### config.mk
export PLATFORM = ihp-sg13g2
export DESIGN_NAME = nph_clk_gen
export DESIGN_NICKNAME = d
export VERILOG_FILES = /design/src/rtl/nph_clk_pkg.sv /design/src/rtl/nph_ph_decode.sv /design/src/rtl/nph_clk_gen.sv
export SDC_FILE = /design/constraint.sdc
export NUM_CORES = 1
export LEC_CHECK = 0
export ABC_AREA = 1
export BUFFER_PORTS_ARGS = -buffer_cell sg13g2_buf_2
export CELL_PAD_IN_SITES_DETAIL_PLACEMENT = 1
export CELL_PAD_IN_SITES_GLOBAL_PLACEMENT = 1
export CORE_UTILIZATION = 50
export DETAILED_ROUTE_END_ITERATION = 12
export HOLD_SLACK_MARGIN = 0.06
export PLACE_DENSITY = 0.88
export SLEW_MARGIN = 25
export SYNTH_ARGS = -nofsm -noshare
export SYNTH_HDL_FRONTEND = slang
export SYNTH_SLANG_ARGS = --single-unit
### constraint.sdc
create_clock -name clk -period 9.5 [get_ports clk]
set_input_delay 1.425 -clock clk [delete_from_list [all_inputs] [get_ports clk]]
set_output_delay 1.425 -clock clk [all_outputs]
set_load 0.02 [all_outputs]
### src/rtl/nph_clk_pkg.sv
// Shared types and helpers for the multi-phase clock generator.
package nph_clk_pkg;

    // Generator control states
    typedef enum logic [1:0] {
        ST_IDLE     = 2'd0,
        ST_RUN      = 2'd1,
        ST_ROT_HOLD = 2'd2
    } nph_state_t;

    // Phase counter width: enough to hold NPH * (2^DIVW - 1)
    function automatic int cnt_width(input int divw, input int nph);
        return divw + $clog2(nph);
    endfunction

endpackage

### src/rtl/nph_ph_decode.sv
// Single-phase decoder: output is high for the first half of the period
// measured from this phase's offset, modulo the period.
module nph_ph_decode
    import nph_clk_pkg::*;
#(
    parameter int CW = 10
) (
    input  logic [CW-1:0] i_cnt,
    input  logic [CW-1:0] i_off,
    input  logic [CW-1:0] i_per,
    output logic          o_ck
);

    logic [CW-1:0] w_diff;

    // Counter position relative to this phase's offset, wrapped into [0, PER)
    always_comb begin
        if (i_cnt >= i_off) begin
            w_diff = i_cnt - i_off;
        end else begin
            w_diff = i_cnt + (i_per - i_off);
        end
    end

    assign o_ck = (w_diff < (i_per >> 1));

endmodule

### src/rtl/nph_clk_gen.sv
// N-phase clock generator with programmable phase spacing and
// lead/lag phase rotation through a ready/valid handshake.
module nph_clk_gen
    import nph_clk_pkg::*;
#(
    parameter int NPH     = 4,
    parameter int DIVW    = 8,
    parameter int ROT_GAP = 4
) (
    input  logic            clk,
    input  logic            rstn,
    input  logic            en,
    input  logic [DIVW-1:0] div,
    input  logic            rot_valid,
    input  logic            rot_dir,
    output logic            rot_ready,
    output logic [NPH-1:0]  cko,
    output logic [NPH-1:0]  ckob,
    output logic            lock
);

    localparam int CW = cnt_width(DIVW, NPH);
    localparam int HW = (ROT_GAP > 1) ? $clog2(ROT_GAP) : 1;
    localparam logic [CW:0] LEAD_STEP = 2;

    nph_state_t      r_state;
    nph_state_t      w_state_nxt;
    logic [CW-1:0]   r_cnt;
    logic [CW-1:0]   w_cnt_nxt;
    logic [DIVW-1:0] r_div_q;
    logic [DIVW-1:0] w_div_nxt;
    logic [HW-1:0]   r_hold;
    logic [HW-1:0]   w_hold_nxt;
    logic            r_lock;
    logic            w_lock_nxt;
    logic [NPH-1:0]  r_cko;
    logic            r_rot_ready;

    logic [DIVW-1:0] w_div_in;
    logic [CW-1:0]   w_per;
    logic [CW-1:0]   w_per_nxt;
    logic [CW-1:0]   w_inc;
    logic [CW:0]     w_sum;
    logic [CW-1:0]   w_lead;
    logic            w_wrap;
    logic [NPH-1:0]  w_ph;

    // A zero divide is treated as the smallest legal spacing
    assign w_div_in  = (div == '0) ? DIVW'(1) : div;
    assign w_per     = CW'(NPH) * CW'(r_div_q);
    assign w_per_nxt = CW'(NPH) * CW'(w_div_nxt);

    // Normal advance and two-step lead advance, both modulo the current period
    assign w_inc  = (r_cnt >= w_per - CW'(1)) ? '0 : r_cnt + CW'(1);
    assign w_sum  = {1'b0, r_cnt} + LEAD_STEP;
    assign w_lead = (w_sum >= {1'b0, w_per}) ? CW'(w_sum - {1'b0, w_per}) : CW'(w_sum);

    // Next-state, counter, divide latch, hold counter and lock
    always_comb begin
        w_state_nxt = r_state;
        w_cnt_nxt   = r_cnt;
        w_div_nxt   = r_div_q;
        w_hold_nxt  = r_hold;
        w_lock_nxt  = r_lock;
        w_wrap      = 1'b0;
        case (r_state)
            ST_IDLE: begin
                w_cnt_nxt  = '0;
                w_hold_nxt = '0;
                w_lock_nxt = 1'b0;
                if (en) begin
                    w_state_nxt = ST_RUN;
                    w_div_nxt   = w_div_in;
                end
            end
            ST_RUN: begin
                if (!en) begin
                    // Disable wins over any simultaneous rotation request
                    w_state_nxt = ST_IDLE;
                    w_cnt_nxt   = '0;
                    w_hold_nxt  = '0;
                    w_lock_nxt  = 1'b0;
                end else if (rot_valid) begin
                    // Lag simply holds the counter for this cycle
                    if (rot_dir) begin
                        w_cnt_nxt = w_lead;
                        w_wrap    = (w_lead == '0);
                    end
                    w_state_nxt = ST_ROT_HOLD;
                    w_hold_nxt  = HW'(ROT_GAP - 1);
                end else begin
                    w_cnt_nxt = w_inc;
                    w_wrap    = (w_inc == '0);
                end
            end
            ST_ROT_HOLD: begin
                if (!en) begin
                    w_state_nxt = ST_IDLE;
                    w_cnt_nxt   = '0;
                    w_hold_nxt  = '0;
                    w_lock_nxt  = 1'b0;
                end else begin
                    w_cnt_nxt = w_inc;
                    w_wrap    = (w_inc == '0);
                    if (r_hold == '0) begin
                        w_state_nxt = ST_RUN;
                    end else begin
                        w_hold_nxt = r_hold - HW'(1);
                    end
                end
            end
            default: begin
                w_state_nxt = ST_IDLE;
                w_cnt_nxt   = '0;
                w_hold_nxt  = '0;
                w_lock_nxt  = 1'b0;
            end
        endcase
        // Period boundary: pick up a new divide and declare lock
        if (w_wrap) begin
            w_div_nxt  = w_div_in;
            w_lock_nxt = 1'b1;
        end
    end

    // One decoder per phase, fed with next-state values so cko lines up with cnt
    for (genvar k = 0; k < NPH; k++) begin : g_ph
        logic [CW-1:0] w_off;
        assign w_off = CW'(k) * CW'(w_div_nxt);
        nph_ph_decode #(
            .CW (CW)
        ) u_dec (
            .i_cnt (w_cnt_nxt),
            .i_off (w_off),
            .i_per (w_per_nxt),
            .o_ck  (w_ph[k])
        );
    end

    // State and output registers with synchronous active-low reset
    always_ff @(posedge clk) begin
        if (!rstn) begin
            r_state     <= ST_IDLE;
            r_cnt       <= '0;
            r_div_q     <= DIVW'(1);
            r_hold      <= '0;
            r_lock      <= 1'b0;
            r_cko       <= '0;
            r_rot_ready <= 1'b0;
        end else begin
            r_state     <= w_state_nxt;
            r_cnt       <= w_cnt_nxt;
            r_div_q     <= w_div_nxt;
            r_hold      <= w_hold_nxt;
            r_lock      <= w_lock_nxt;
            r_cko       <= (w_state_nxt == ST_IDLE) ? '0 : w_ph;
            r_rot_ready <= (w_state_nxt == ST_RUN);
        end
    end

    assign cko       = r_cko;
    assign ckob      = ~r_cko;
    assign lock      = r_lock;
    assign rot_ready = r_rot_ready;

endmodule

* After elaboration in Yosys (flattened, before gate mapping)
Index checks and enable logic that the tools add are counted.
** Cells by class
- Reduce and logical (&&, ||, !) cells :: 9
- Add/subtract/negate cells :: 15
- Equal/unequal tests :: 6
- Order comparisons :: 10
- Multiplexer cells :: 34
- Multipliers :: 1
- Bitwise operators :: 2
** Operators with widths (number)
- $mux 10 :: 10
- $add 10x10->10 :: 4
- $lt 10x9->1 :: 4
- $mux 8 :: 4
- $sub 10x10->10 :: 3
- $ge 10x10->1 :: 2
- $logic_not 10->1 :: 2
- $pmux 10 s2 :: 1
- $sub 10x8->10 :: 2
- $sub 10x9->10 :: 2
- $mux 2 :: 9
- $add 10x2->11 const B :: 1
- $ge 11x10->1 :: 1
- $add 10x1->10 const B :: 1
- $ge 10x1->1 const B :: 1
- $ge 10x8->1 :: 1
- $ge 10x9->1 :: 1
- $mul 2x8->10 const A :: 1
- $sub 10x1->10 const B :: 1
- $logic_not 8->1 :: 1
- $mux 1 :: 7
- $logic_not 2->1 :: 3
- $ne 3x3->1 const B :: 2
- $pmux 2 s3 :: 1
- other kinds (10) :: 12
** Word-level totals
- Input port bits :: 13
- Output and inout bits :: 10
- Register bits :: 28
- Logic and storage cells :: 84

* Logic depth before layout (Yosys ltp)
- Word-level depth :: 14
- Mapped depth :: 58

* By module
From an unflattened synthesis, not the netlist that was laid out.
** Second synthesis, totals
- Cell total of the unflattened synthesis :: 1143
- Area total of the unflattened synthesis :: 11658.7 um^2
** By module, submodules not included
- nph_ph_decode :: seq. area each 0.0 um^2, area each 1825.2 um^2, cells each 194, times used 4
- nph_clk_gen :: seq. area each 1322.7 um^2, area each 4358.0 um^2, cells each 367, times used 1

* Worst setup path before layout
OpenSTA, ideal clock, no wires.
- Path kind :: input to register
- Start point :: input rot_valid
- End point :: register r_cko[3], in the netlist cko[3]
- Cell stages on the path :: 34
- Data required time :: 9377 ps
- Setup time :: 123 ps
- Arrival time :: 3825 ps
- Path slack :: 5553 ps
- Path through :: inv_1 a21oi_1 and3_1 nand3_1 nor2_2 nand3_1 nand2_2 nand2_2 nand2_2 buf_8 buf_16 o21ai_1 buf_8 nand2_2 nand2_2 xnor2_1 xnor2_1 nand2_2 nand3_1 nand3_1 nand2_2 nand2_2 nand2_2 nand2_2 nand2_2 nand2_2 buf_8 o21ai_1 nor2_1 nor2_2 nand2_1 nand2_1 nand2_2 a21oi_2
** Between the ends
- Longest elaborated chain between the ends :: 9
** RTL lines
- start: declaration :: line nph_clk_gen.sv:14 : input logic rot_valid,
- $mux 1 :: line nph_clk_gen.sv:83 : end else if (rot_valid) begin
- $mux 1 :: line nph_clk_gen.sv:77 : if (!en) begin
- $pmux 1 s2 :: line nph_clk_gen.sv:66 : case (r_state)
- $mux 8 :: line nph_clk_gen.sv:120 : if (w_wrap) begin
- $mul 2x8->10 :: line nph_clk_gen.sv:129 : assign w_off = CW'(k) * CW'(w_div_nxt);
- $sub 10x10->10 :: line nph_ph_decode.sv:21 : w_diff = i_cnt + (i_per - i_off);
- $add 10x10->10 :: line nph_ph_decode.sv:21
- $mux 10 :: line nph_ph_decode.sv:18 : if (i_cnt >= i_off) begin
- $lt 10x9->1 :: line nph_ph_decode.sv:25 : assign o_ck = (w_diff < (i_per >> 1));
- end signal: assignment :: line nph_clk_gen.sv:156 : r_cko <= (w_state_nxt == ST_IDLE) ? '0 : w_ph;
- end: declaration :: line nph_clk_gen.sv:36 : logic [NPH-1:0] r_cko;
Parallel ways exist; a longest one is shown, timed or not.
A chain may end at the register's enable or synchronous reset.

* Worst setup path after layout
- Start point :: register r_cnt[1]
- End point :: register r_cko[3], in the netlist cko[3]
** Between the ends
- Longest elaborated chain between the ends :: 14
** RTL lines
- start: declaration :: line nph_clk_gen.sv:28 : logic [CW-1:0] r_cnt;
- start signal: assignment :: line nph_clk_gen.sv:152 : r_cnt <= w_cnt_nxt;
- $add 10x2->11 :: line nph_clk_gen.sv:55 : assign w_sum = {1'b0, r_cnt} + LEAD_STEP;
- $sub 10x10->10 / $ge 11x10->1 (equally long branches) :: line nph_clk_gen.sv:56 : assign w_lead = (w_sum >= {1'b0, w_per}) ? CW'(w_sum - {1'b0, w_per}) : CW'(w_sum);
- $mux 10 :: line nph_clk_gen.sv:56
- $logic_not 10->1 :: line nph_clk_gen.sv:87 : w_wrap = (w_lead == '0);
- $mux 1 :: line nph_clk_gen.sv:85 : if (rot_dir) begin
- $mux 1 :: line nph_clk_gen.sv:83
- $mux 1 :: line nph_clk_gen.sv:77
- $pmux 1 s2 :: line nph_clk_gen.sv:66
- $mux 8 :: line nph_clk_gen.sv:120
- $mul 2x8->10 :: line nph_clk_gen.sv:129
- $sub 10x10->10 :: line nph_ph_decode.sv:21
- $add 10x10->10 :: line nph_ph_decode.sv:21
- $mux 10 :: line nph_ph_decode.sv:18
- $lt 10x9->1 * :: line nph_ph_decode.sv:25
Mark *: on every way between the ends. The rest lies on a longest branch, timed or not.

==> results.cfg <==
[floorplanning]
die_area_um2 = 29400
core-area_um2 = 18000
die_w_um = 171
placementRows = 35
die_h_um = 171
start_util_pct = 51.8
tapCellCount = 0
io-pin-count = 23

[min_path]
hold_path_class = reg -> reg

[sta]
max_freq_mhz = 190
fin_crit_ns = 5.26
slew_violations = 0
finalCritPeriodShare_pct = 55.4
fin_setup_tns_ns = 0
setup-violations-final = 0
rsz0062_at_grt = false
max_slew_margin_pct = 79.0
hold_viol_final = 0
worstMarginPinSlew_ns = 0.528
fin_skew_ns = 0.0138
drv_fanout = 0

[detailed_routing]
dr_total_vias = 5412
ant_nets = 0
dr.first_iter.drc_count = 242
viasPerCell = 5.67
drt_first_pass_iters = 4
drc_errors = 0
wirelength_um = 21000
post_drt_wl_per_cell_um = 22.0

[worst_setup_path]
slowest_delay_ns = 0.27
rrSetupSlack_ns = 4.24
worstPathRequired_ns = 9.59
critPathSlowestCell = buf_1
worstSetupStartpointType = register
criticalPathCategory = reg -> reg
path_max_fanout = 8
crit_top_cell = nand2_2
arrival_ns = 5.35
crit_path_end_kind = register

[global_routing]
grt_max_degree = 9
grt_antenna_before_repair = 0
grt_pass1_vias = 5511
grt_pass1_wl_um = 34000
grt-ovfl-total = 0
grt_usage_pct = 9.79

[cts]
numCtsBuffers = 5
tritoncts = built
cts.clk_slew.worst_paths_ns = 0.06
cts_root_buf = buf_4
worstSkewPairLatency_ns = 0.21
clk_path_buf_depth = 2
cts_sinks = 27
postCtsSetupBuffers = 0
cts_hold_buf = 0
cts.repair.resized = 0
htreeDepth = 2

[finish]
finalNetCount = 969
fin_util_pct = 53.2
layout-drive-gt1-share_pct = 10.6
antennaDiodeCount = 0
area_growth_pct = 2.61

[power]
clkPwrFrac_pct = 8.7
p_switching_mw = 0.238
max-vdd-ir-drop_uv = 866
p_int_mw = 0.313
p_per_area_nw_per_um2 = 57.7
power_frac_seq_pct = 29.6
combinationalPowerShare_pct = 61.6
switching_share_pct = 43.2
power_leakage_nw = 448

[placement]
place.detailed.hpwl_um = 17800
gp_congestion = 0.444
io_buffers = 22

[logic_synthesis]
yosysWarnings = 1
syn-instance-count = 907
synth_area_per_cell_um2 = 10.3
synth.distinct_cells = 33
seq_area_frac_synth_pct = 14.2
ys_ff_latch = 27
syn_area_um2 = 9310

[run]
cap_violations = 0

[outcome]
status = complete, no violations
==> layout make-up <==
class	count	area, um2
fill	1526	8420
multi-input combinational	745	7000
sequential	27	1320
inverter	103	579
timing repair buffer	47	381
tie	27	196
clock buffer	5	72.6
clock inverter	1	5.44
==> Yosys cell counts (all sizes together) <==
cell type / number / area [um2]
nand2b: 32 / 290
tiehi: 1 / 7.26
dfrbpq: 27 / 1320
xnor2: 77 / 1120
a21oi: 52 / 494
nand3: 60 / 544
and2: 4 / 36.3
nand3b: 5 / 63.5
a21o: 7 / 88.9
and3: 1 / 12.7
nor3: 7 / 70.8
o21ai: 47 / 426
nand2: 279 / 2210
nor2: 103 / 777
buf: 31 / 405
a221oi: 4 / 58.1
xor2: 30 / 435
or2: 1 / 9.07
nand4: 8 / 87.1
nor2b: 20 / 189
inv: 103 / 579
a22oi: 8 / 86.8
==> critical path: cells and delay by family (launching register included) <==
kind,cells,cell delay [ns]
flip-flops,1,0.25
XOR/XNOR,1,0.17
AO/OA/AOI/OAI,3,0.29
buffers and inverters,10,1.41
AND/OR/NAND/NOR,39,3.03
==> registers in the layout, indices dropped and copies added, names as in the netlist <==
signal / count
cko: 4
r_state: 1
r_cnt: 10
r_hold: 2
lock: 1
r_div_q: 8
rot_ready: 1
==> per-stage QoR <==
step | cell area (um2) | instances | worst slack [ns] | power [mW] | hold slack [ns]
final | 9550 | 955 | 4.24 | 0.552 | 0.311
after global routing | 9550 | 955 | 3.64 | 0.597 | 0.335
after CTS | 9550 | 955 | 4.26 | 0.551 | 0.315
after detailed placement | 9470 | 949 | 4.30 | 0.502 | 0.299
after global placement | 9470 | 949 | 4.50 | 0.494 | 0.297
after floorplan | 9500 | 933 | 5.55 | 0.443 | 0.281
==> routing by layer <==
metal	vias up	wire (um)	GRT usage (%)
Metal2	2385	12200	26.6
Metal5	-	0	0
Metal4	0	790	0.326
Metal1	2925	-	-
Metal3	102	8000	13.7
==> power by group through the flow <==
stage | clock (mW) | sequential, mW | combinational, mW
finish | 0.0482 | 0.163 | 0.340
global route | 0.0524 | 0.164 | 0.381
global placement | 0 | 0.166 | 0.328
detailed placement | 0 | 0.166 | 0.336
floorplan | 0 | 0.166 | 0.277
CTS | 0.0492 | 0.163 | 0.339
==> cells in the final DEF (no fill, tap or decap), types with 18 or more instances in the layout <==
master,netlist,routed
buf_1,12,25
nand2_1,228,228
dfrbpq_1,27,27
nor2_1,95,95
xnor2_1,77,77
buf_2,8,22
o21ai_1,47,47
nand2_2,51,51
a21oi_1,48,48
tiehi,1,27
nand2b_1,32,32
xor2_1,30,30
inv_1,95,96
nand3_1,60,60
nor2b_1,18,18
==> cells by family (layout without fill, tap and decap cells) <==
family                 count (synthesis)  in the layout  synth area share, %
buffers and inverters                134            156                 10.6
other                                  1             27               0.0780
AND/OR/NAND/NOR                      520            520                 46.1
flip-flops                            27             27                 14.2
XOR/XNOR                             107            107                 16.7
AO/OA/AOI/OAI                        118            118                 12.4
==> worst paths after layout <==
kind | cells after the start | to | startpoint
worst max-delay path | 53 | cko[3] | r_cnt[1]
worst min-delay path | 2 | r_hold[1] | r_hold[1]
worst max register to register | 53 | cko[3] | r_cnt[1]
worst min register to register | 2 | r_hold[1] | r_hold[1]
Note: power is estimated with default switching activity, not from simulation.
